==> src/rtl/demux_sequencial.sv <==
// Serial-to-parallel demultiplexer: reassembles N serial slots from a select-counter
// driven mux back into an N-bit word, publishing it with a one-cycle valid pulse.
module demux_sequencial #(
  parameter int N  = 4,
  parameter int SW = 2
) (
  input  logic          clk,
  input  logic          rst,
  input  logic          Y,
  input  logic          en,
  input  logic          start,
  output logic [SW-1:0] S,
  output logic [N-1:0]  D,
  output logic          valid,
  output logic          busy,
  output logic          err
);

  typedef enum logic {IDLE, RECV} state_t;

  localparam logic [SW-1:0] LAST = SW'(N - 1);
  localparam logic [SW-1:0] ONE  = SW'(1);

  state_t       state;
  logic [N-1:0] shadow;

  always_ff @(posedge clk) begin
    if (rst) begin
      state  <= IDLE;
      shadow <= '0;
      S      <= '0;
      D      <= '0;
      valid  <= 1'b0;
      busy   <= 1'b0;
      err    <= 1'b0;
    end else begin
      valid <= 1'b0;
      err   <= 1'b0;
      case (state)
        IDLE: begin
          // Stray bits without start are silently dropped.
          if (en && start) begin
            shadow <= {{(N-1){1'b0}}, Y};
            S      <= ONE;
            busy   <= 1'b1;
            state  <= RECV;
          end
        end
        RECV: begin
          if (en) begin
            if (start) begin
              // Resync: the current bit opens a fresh frame, old partial is lost.
              err    <= 1'b1;
              shadow <= {{(N-1){1'b0}}, Y};
              S      <= ONE;
            end else if (S == LAST) begin
              D      <= {Y, shadow[N-2:0]};
              valid  <= 1'b1;
              shadow <= '0;
              S      <= '0;
              busy   <= 1'b0;
              state  <= IDLE;
            end else begin
              shadow[S] <= Y;
              S         <= S + ONE;
            end
          end
        end
        default: begin
          state <= IDLE;
          S     <= '0;
          busy  <= 1'b0;
        end
      endcase
    end
  end

endmodule

==> config.mk <==
export PLATFORM = ihp-sg13g2
export DESIGN_NAME = demux_sequencial
export DESIGN_NICKNAME = d
export VERILOG_FILES = /design/src/rtl/demux_sequencial.sv
export SDC_FILE = /design/constraint.sdc
export NUM_CORES = 1
export LEC_CHECK = 0
export BUFFER_PORTS_ARGS = -buffer_cell sg13g2_buf_2
export CELL_PAD_IN_SITES_DETAIL_PLACEMENT = 2
export CELL_PAD_IN_SITES_GLOBAL_PLACEMENT = 2
export CORE_MARGIN = 20
export CORE_UTILIZATION = 25
export DETAILED_ROUTE_END_ITERATION = 10
export HOLD_SLACK_MARGIN = 0.06
export PLACE_DENSITY = 0.58
export SYNTH_ARGS = -nofsm -noshare
export SYNTH_HDL_FRONTEND = slang
export SYNTH_SLANG_ARGS = --single-unit
==> constraint.sdc <==
create_clock -name clk -period 1.1 [get_ports clk]
set_input_delay 0.055 -clock clk [delete_from_list [all_inputs] [get_ports clk]]
set_output_delay 0.055 -clock clk [all_outputs]
set_load 0.02 [all_outputs]
After elaboration in Yosys (flattened, before gate mapping). Cells that the tools add are included.

Flip-flop bits (word level): 14. Input port bits: 5. Logic and storage cells: 50.

$add $sub $neg: 1. Magnitude comparators: 2. Equality and inequality tests: 5. Mux-type cells: 25. Bitwise logic cells: 3. Reductions and logical operators: 7.

Operators with widths (number): two-way mux 4 bit (4); two-way mux 1 bit (11); two-way mux 2 bit (4); case mux 4 bit (2 select lines) (1); AND reduction 4 bit (2); != test 2 bit (second input constant) (3); bitwise mux 4 bit (1); case mux 1 bit (2 select lines) (2); case mux 2 bit (2 select lines) (1); OR reduction 4 bit (1); < comparator 2 x 3 -> 1 bit (second input constant) (1); NOT 1 bit (3); OR reduction 3 bit (1); adder 2 x 1 -> 2 bit (second input constant) (1); demux 1 bit (select 2 bit) (1); == test 2 bit (second input constant) (1); greater-or-equal comparator 2 x 1 -> 1 bit (second input constant) (1); logical AND 1 bit (2); != test 2 x 1 -> 1 bit (second input constant) (1); AND reduction 2 bit (1).

Logic depth before layout (Yosys ltp). Gate-level depths: netlist (run 1).

Depth after elaboration: 9. Depth in mapped cells: 5. Gate-level depth less buffers: 4.

Least setup slack after synthesis (run 1). No wires, ideal clock.

Kind: register -> register. From: reg S[1]. To: reg D[0]. Setup time: 122 ps. Arrival: 772 ps. Required time: 978 ps. Slack: 206 ps. Cell stages (with the launch flop): 6. Buffers on the path: 1. Clock period less this slack: 894 ps. Path through: dfrbpq_1 > inv_1 > nor4_2 > buf_8 > nand2b_1 > a21oi_1.

Longest elaborated chain between the ends: 2.

RTL lines: start: declaration (RTL line 12) `output logic [SW-1:0] S,`; start signal: assignment (RTL line 65) `S <= S + ONE;`; == test 2 bit (RTL line 56) `end else if (S == LAST) begin`; AND reduction 4 bit (no source line); end signal: assignment (RTL line 57) `D <= {Y, shadow[N-2:0]};`; end: declaration (RTL line 13) `output logic [N-1:0] D,`.

No other way between the ends. A chain may end at the register's enable or synchronous reset.

Final worst setup path (run 1).
From: reg state. To: reg D[0].

Longest elaborated chain between the ends: 1.

RTL lines: start: declaration (RTL line 24) `state_t state;`; start signal: assignment (RTL line 29) `state <= IDLE;`; start signal: assignment (RTL line 46) `state <= RECV;`; start signal: assignment (RTL line 62) `state <= IDLE;`; AND reduction 4 bit (no source line).

No other way between the ends.

==> impl_metrics.csv, run 1 <==
group,metric,value,unit
status,status,"finished clean",
worst_setup_path,required,1.15,ns
worst_setup_path,critPathMaxFanout,8,
grt,grt_pass1_wl,3480,µm
detailed_routing,wirelength,2100,µm
timing,slew_violations,0,
cells_and_area,area_growth,21.2,%
power,cell_internal_pwr,725,µW
floorplanning,dieArea,11700,µm²
power,combPwrFrac,6.6,%
timing,hold_violations,0,
floorplanning,nWellTaps,0,
power,switching_share,16.8,%
grt,grt_max_degree,9,
cells_and_area,multi_input_area,443,µm²
clock_network,numCtsBuffers,3,
worst_setup_path,path_buf_inv,1,
detailed_routing,via_per_inst,5.16,
cells_and_area,num-fill-cells,321,
worst_setup_path,cp-end-kind,"flop",
worst_setup_path,path_class,"reg2reg",
grt,track_usage,2.65,%
timing,finClkSkew,0.00885,ns
yosys,syn_area,1160,µm²
clock_network,cts_tree,"built",
placement,placed_cell_area,1340,µm²
cells_and_area,seqCellArea,637,µm²
detailed_routing,num_vias,511,
detailed_routing,wl_per_cell,21.2,µm
timing,tightest_slew,0.154,ns
timing,min_period_over_period,91.6,%
power,leakagePower,182,nW
worst_setup_path,crit_path_cell_trace,"nand2_2 > nor4_2 > buf_1 > nand2_1 > a21oi_1",
floorplanning,fp.dieW,108,µm
cells_and_area,layout_common_cells,"16 x buf_2, 13 x dfrbpq_1, 13 x tiehi, 10 x a21oi_1",
power,p_seq_share,74.7,%
detailed_routing,wl_metal2,1130,µm
hold_path,holdCritPathClass,"in2reg",
detailed_routing,wl_metal3,960,µm
yosys,yosysWarningCount,1,
timing,finalSetupViolations,0,
clock_network,clock_latency,0.18,ns
floorplanning,initial_core_util,26.7,%
cells_and_area,insertedDiodeCount,0,
timing,fin_crit,1.01,ns
timing,fin_ws,0.0922,ns
clock_network,cts-root-buf,"buf_2",
clock_network,clk_pin_slew,0.09,ns
detailed_routing,drc,0,
power,irDropWorstVdd,2.35,mV
detailed_routing,drt_first_pass_iters,2,
cells_and_area,final_area,1410,µm²
floorplanning,die_h,108,µm
clock_network,postCtsSetupBuffers,0,
yosys,synth_sequential_area_ratio,54.8,%
yosys,ys_seq_elements,13,
yosys,synthCells,67,
worst_setup_path,cp_slowest_cell,"dfrbpq_1",
timing,rsz0062_at_grt,"false",
detailed_routing,drtAntennaViolNets,0,
clock_network,h-tree-depth,1,
grt,grt_overflow,0,
floorplanning,core,4350,µm²
placement,dp_hpwl,1670,µm
power,clkPwrFrac,18.7,%
cells_and_area,drive_gt1_share,20.2,%
power,power.density,618,nW/µm²
timing,finalSetupTns,0,ns
detailed_routing,drt_iter0_drc,18,
worst_setup_path,critPathArrivalTime,1.06,ns
grt,antenna_found_initial,0,
worst_setup_path,crit_family,"simple AND/OR/NAND/NOR gates",
timing,fanout_violations,0,
run,max_cap_violations,0,
placement,routabilityCongestion,0.486,
detailed_routing,wl_metal4,0,µm
clock_network,ctsLongestPathBuffers,2,
yosys,yosysUniqueCellTypes,24,
yosys,syn_area_per_cell,17.4,µm²
power,p_switching,147,µW
yosys,ys.flop_type,"dfrbpq_1",
worst_setup_path,critPathMaxStageDelay,0.28,ns
placement,portBuffers,13,
placement,pre_cts_ws,0.123,ns
floorplanning,ios,14,
grt,grt_pass1_vias,582,
timing,fmax,992,MHz
cells_and_area,fin_nets,105,
clock_network,cts_resized,0,
clock_network,cts.sinks,13,
worst_setup_path,worst_setup_path_start_kind,"flop",
timing,slew_headroom,93.9,%
floorplanning,rows,17,
cells_and_area,mostFrequentLayoutCell,"buf_2",
## power by group through the flow
stage          sequential (mW)  combinational (mW)  clock (mW)
2_1_floorplan            0.668              0.0328           0
3_3_place_gp             0.666              0.0541           0
3_5_place_dp             0.667              0.0532           0
4_1_cts                  0.650              0.0580       0.171
5_1_grt                  0.649              0.0642       0.199
6_report                 0.651              0.0573       0.163
## metrics by stage
step | total power, mW | cells | utilization (%) | hold slack [ns]
final | 0.872 | 99 | 32.4 | 0.112
after CTS | 0.879 | 99 | 32.4 | 0.113
after floorplan | 0.701 | 79 | - | 0.156
after global routing | 0.913 | 99 | 32.4 | 0.102
after detailed placement | 0.720 | 93 | 30.9 | 0.237
after global placement | 0.721 | 93 | 30.9 | 0.229
## cells in the mapped netlist, types with 2 or more instances
library cell	n	share of area [%]
buf_4	2	2.5
nor2_1	2	1.2
nor2b_1	3	2.3
o21ai_1	3	2.3
dfrbpq_1	13	55
nor3_1	2	1.6
or2_1	2	1.6
a21oi_1	10	7.8
nand2b_1	7	5.5
nand2_1	7	4.4
inv_1	3	1.4
## what timing repair did
action	CTS	global route
endpoints found under the hold margin	6	0
hold buffers	2	0
endpoints found under the setup margin	0	0
## worst paths after layout
path	from	slack, ns	endpoint	depth (start not counted)
worst max-delay path	state	0.09	D[0]	5
worst min-delay path	en	0.11	err	3
worst max register to register	state	0.09	D[0]	5
worst min register to register	shadow[1]	0.31	D[1]	2
## worst min-delay path: stages
cell	delay, ns
buf_2	0.09
nand2_2	0.08
nor3_1	0.05
## layout make-up
| class | count | area share, % |
|---|---|---|
| sequential | 13 | 45.2 |
| multi-input combinational | 46 | 31.4 |
| timing repair buffer | 19 | 12.7 |
| tie | 13 | 6.69 |
| clock buffer | 3 | 1.93 |
| inverter | 4 | 1.67 |
| clock inverter | 1 | 0.386 |
## cells by family (layout without fill, tap and decap cells)
kind of cell | count (synthesis) | after routing | synth area share [%]
compound gates | 14 | 14 | 11.1
simple gates | 30 | 30 | 24.2
xor+xnor | 1 | 1 | 1.25
buf+inv | 7 | 27 | 6.55
mux | 1 | 1 | 1.56
flops | 13 | 13 | 54.8
other cells | 1 | 13 | 0.624
## sequential cells by signal, summed over array words and instances, names as in the netlist
| register | cells |
|---|---|
| D | 4 |
| S | 2 |
| busy | 1 |
| err | 1 |
| shadow | 3 |
| state | 1 |
| valid | 1 |
## layer usage
layer   track usage [%]  share of wire, %  vias to the layer above
Metal5                0                 0                        -
Metal4                0                 0                        0
Metal3             4.29                46                        0
Metal2             6.59                54                      228
Metal1                -                 -                      283
(Power assumes the default switching activity.)
==> inputs of run 2 (changes only) <==
Settings changed: PLACE_DENSITY 0.58 to not set, PLACE_DENSITY_LB_ADDON set to 0.25.
==> impl_metrics.csv, run 2 (synthesized netlist as in run 1, its figures left out) <==
group,metric,value,unit
cells_and_area,drive_gt1_share,21.4,%
worst_setup_path,critPathMaxFanout,8,
clock_network,ctsLongestPathBuffers,2,
timing,slew_headroom,93.9,%
cells_and_area,largest_reg_flops,4,
placement,routabilityCongestion,0.489,
cells_and_area,mostFrequentLayoutCell,"buf_2",
cells_and_area,insertedDiodeCount,0,
timing,tightest_slew,0.152,ns
worst_setup_path,critPathArrivalTime,1.01,ns
grt,track_usage,2.72,%
floorplanning,die_h,108,µm
clock_network,h-tree-depth,1,
detailed_routing,num_vias,506,
detailed_routing,drc,0,
placement,placed_cell_area,1340,µm²
floorplanning,initial_core_util,26.7,%
grt,grt_overflow,0,
timing,min_period_over_period,87.5,%
power,irDropWorstVdd,2.49,mV
floorplanning,fp.dieW,108,µm
floorplanning,rows,17,
worst_setup_path,cp-end-kind,"flop",
clock_network,cts-root-buf,"buf_2",
power,fin_total_pwr,864,µW
grt,antenna_found_initial,0,
timing,fanout_violations,0,
cells_and_area,final_area,1400,µm²
detailed_routing,drtAntennaViolNets,0,
power,leakagePower,185,nW
timing,finalSetupTns,0,ns
timing,hold_violations,0,
power,power.density,619,nW/µm²
placement,dp.cells,93,
timing,finClkSkew,0.00740,ns
grt,grt_pass1_vias,604,
clock_network,postCtsSetupBuffers,0,
worst_setup_path,path_class,"reg2reg",
clock_network,cts.sinks,13,
cells_and_area,fin_nets,104,
clock_network,clock_latency,0.17,ns
clock_network,numCtsBuffers,3,
placement,dp_hpwl,1730,µm
run,max_cap_violations,0,
timing,finalSetupViolations,0,
worst_setup_path,required,1.15,ns
timing,fmax,1040,MHz
cells_and_area,final_cell_count_no_fill,98,
detailed_routing,via_per_inst,5.16,
status,status,"finished clean",
detailed_routing,wirelength,2100,µm
cells_and_area,area_growth,20.0,%
grt,grt_max_degree,9,
floorplanning,dieArea,11700,µm²
detailed_routing,wl_per_cell,21.4,µm
cells_and_area,regMostFlops,"D",
worst_setup_path,worst_setup_path_start_kind,"flop",
floorplanning,ios,14,
timing,fin_crit,0.963,ns
hold_path,holdCritPathClass,"in2reg",
timing,slew_violations,0,
detailed_routing,drt_iter0_drc,27,
floorplanning,nWellTaps,0,
floorplanning,core,4350,µm²
placement,portBuffers,13,
clock_network,cts_tree,"built",
clock_network,clk_pin_slew,0.08,ns
timing,rsz0062_at_grt,"false",
grt,grt_pass1_wl,3580,µm
cells_and_area,layout_common_cells,"16 x buf_2, 13 x tiehi, 12 x dfrbpq_1, 10 x a21oi_1",
detailed_routing,drt_first_pass_iters,2,
cells_and_area,reg.largest.list,"D (4), shadow (3), S (2)",
-- run 2: final timing paths --
kind	slack, ns	startpoint	endpoint	cells past startpoint
worst max-delay path	0.14	S[1]	D[3]	5
worst min-delay path	0.07	Y	shadow[0]	3
worst max register to register	0.14	S[1]	D[3]	5
worst min register to register	0.30	shadow[1]	D[1]	2
-- run 2: final cells by class --
class                           count  area [µm²]
Sequential cell                    13         639
Tie cell                           13        94.3
Fill cell                         318        2950
Inverter                            4        23.6
Clock inverter                      1        5.44
Clock buffer                        3        27.2
Timing Repair Buffer               18         163
Multi-Input combinational cell     46         443
-- run 2: layer usage --
metal | track usage [%] | wire, µm
Metal5 | 0 | 0
Metal3 | 4.32 | 925
Metal2 | 6.88 | 1180
Metal4 | 0 | 0
-- run 2: critical path, cell delays in order (launching register included) --
cell	delay [ns]
dfrbpq_1	0.29
inv_1	0.07
nor4_2	0.16
buf_1	0.17
nand2_1	0.09
a21oi_1	0.06
-- run 2: through the flow --
stage	hold slack [ns]	setup slack, ns	util [%]
finish	0.0734	0.137	32.1
CTS	0.0737	0.0921	32.0
global route	0.0781	0.0357	32.1
floorplan	0.156	0.206	-
global placement	0.222	0.161	30.9
detailed placement	0.225	0.119	30.9
-- run 2: timing repair --
item	CTS	global route
endpoints found under the setup margin	0	2
endpoints found under the hold margin	4	0
hold buffers	1	0
gates resized for setup	0	1
-- run 2: where the power goes --
group	internal, mW	switching [mW]
registers	0.645	0.00749
logic	0.0214	0.0334
clock network	0.0578	0.0989
==> inputs of run 3 (changes only) <==
Settings changed: CORE_MARGIN 20 to 22.
Clock period 1.1 ns to 1.2 ns, I/O delays scaled along.
==> impl_metrics.csv, run 3 (synthesized netlist as in run 1, its figures left out) <==
group,metric,value,unit
timing,finalSetupTns,0,ns
worst_setup_path,worst_setup_path_start_kind,"flop",
detailed_routing,wirelength,2240,µm
cells_and_area,largest_reg_flops,4,
detailed_routing,num_vias,503,
placement,dp.cells,93,
cells_and_area,layout_common_cells,"16 x buf_2, 13 x dfrbpq_1, 13 x tiehi, 10 x a21oi_1",
clock_network,ctsLongestPathBuffers,2,
worst_setup_path,critPathMaxStageDelay,0.28,ns
timing,fanout_violations,0,
clock_network,h-tree-depth,1,
detailed_routing,via_per_inst,5.13,
grt,grt_pass1_wl,3620,µm
floorplanning,rows,17,
hold_path,whs_path_depth,3,
detailed_routing,drt_iter0_drc,15,
worst_setup_path,required,1.26,ns
detailed_routing,drt_first_pass_iters,3,
timing,slew_violations,0,
grt,antenna_found_initial,0,
timing,finalSetupViolations,0,
clock_network,cts-root-buf,"buf_2",
clock_network,postCtsSetupBuffers,0,
run,max_cap_violations,0,
floorplanning,dieArea,12600,µm²
placement,routabilityCongestion,0.482,
status,status,"finished clean",
cells_and_area,regMostFlops,"D",
worst_setup_path,path_class,"reg2reg",
cells_and_area,area_growth,19.8,%
timing,fin_crit,1.00,ns
worst_setup_path,path_buf_inv,1,
clock_network,clock_latency,0.18,ns
timing,slew_headroom,92.7,%
detailed_routing,wl_per_cell,22.9,µm
cells_and_area,fin_nets,104,
worst_setup_path,crit_family,"simple AND/OR/NAND/NOR gates",
power,leakagePower,185,nW
worst_setup_path,cp_slowest_cell,"dfrbpq_1",
clock_network,cts_tree,"built",
clock_network,numCtsBuffers,3,
clock_network,cts.sinks,13,
grt,grt_max_degree,9,
worst_setup_path,path_depth,5,
cells_and_area,mostFrequentLayoutCell,"buf_2",
floorplanning,fp.dieW,112,µm
floorplanning,die_h,112,µm
clock_network,cts_resized,0,
cells_and_area,utilization,32.0,%
detailed_routing,drc,0,
grt,grt_overflow,0,
floorplanning,nWellTaps,0,
cells_and_area,drive_gt1_share,20.4,%
worst_setup_path,cp-end-kind,"flop",
timing,rsz0062_at_grt,"false",
clock_network,clk_pin_slew,0.09,ns
timing,min_period_over_period,83.6,%
floorplanning,ios,14,
worst_setup_path,crit_path_cell_trace,"nand2_2 > nor4_2 > buf_1 > nand2b_1 > a21oi_1",
cells_and_area,insertedDiodeCount,0,
floorplanning,core,4350,µm²
grt,track_usage,2.70,%
power,irDropWorstVdd,2.79,mV
timing,fmax,997,MHz
worst_setup_path,critPathArrivalTime,1.06,ns
cells_and_area,reg.largest.list,"D (4), shadow (3), S (2)",
timing,tightest_slew,0.182,ns
worst_setup_path,rrSetupSlack,0.20,ns
worst_setup_path,crit_path_start,"state",
floorplanning,initial_core_util,26.7,%
cells_and_area,final_cell_count_no_fill,98,
detailed_routing,drtAntennaViolNets,0,
worst_setup_path,worstRegToRegCells,5,
grt,grt_pass1_vias,576,
clock_network,hold_buffers,1,
timing,hold_violations,0,
timing,finClkSkew,0.0133,ns
worst_setup_path,worstReg2RegStart,"state",
hold_path,holdCritPathClass,"in2reg",
worst_setup_path,critPathMaxFanout,7,
hold_path,hp-start,"Y",
power,power.density,571,nW/µm²
placement,portBuffers,13,
[run 3: cell types whose count changed in the layout (fill, tap and decap cells not counted)]
cell,before,now
dfrbpq_1,12,13
dfrbpq_2,1,0
[run 3: cell type report]
cell class | count | area [µm²]
clock buffer | 3 | 27.2
clock inverter | 1 | 5.44
fill | 316 | 2960
inverter | 4 | 23.6
multi-input combinational | 46 | 443
sequential | 13 | 637
tie | 13 | 94.3
timing repair buffer | 18 | 163
[run 3: worst paths after layout]
kind / endpoint
setup reg to reg: D[0]
hold / removal: D[3]
hold reg to reg: D[0]
setup / recovery: D[0]
[run 3: per-stage QoR]
| stage | hold WS (ns) | worst slack [ns] | power (mW) | instance area [µm²] |
|---|---|---|---|---|
| after global placement | 0.217 | 0.272 | 0.659 | 1340 |
| after detailed placement | 0.222 | 0.221 | 0.660 | 1340 |
| after global routing | 0.0671 | 0.0809 | 0.827 | 1390 |
| final | 0.0705 | 0.197 | 0.796 | 1390 |
| after floorplan | 0.161 | 0.306 | 0.642 | 1250 |
| after CTS | 0.0656 | 0.186 | 0.806 | 1390 |
[run 3: power breakdown]
group / total, mW / switching [mW] / internal [mW]
Clock: 0.148 / 0.0946 / 0.0530
Sequential: 0.597 / 0.00716 / 0.590
Combinational: 0.0510 / 0.0314 / 0.0196
Total: 0.796 / 0.133 / 0.663
[run 3: tightest hold or removal path: stages]
cell,delay (ns)
buf_2,0.07
nand2_1,0.03
a21oi_1,0.05
[run 3: layer usage]
layer | track usage (%) | vias to the layer above | routed length, µm
Metal4 | 0 | 0 | 0
Metal1 | - | 281 | -
Metal5 | 0 | - | 0
Metal3 | 4.08 | 0 | 949
Metal2 | 7.11 | 222 | 1290
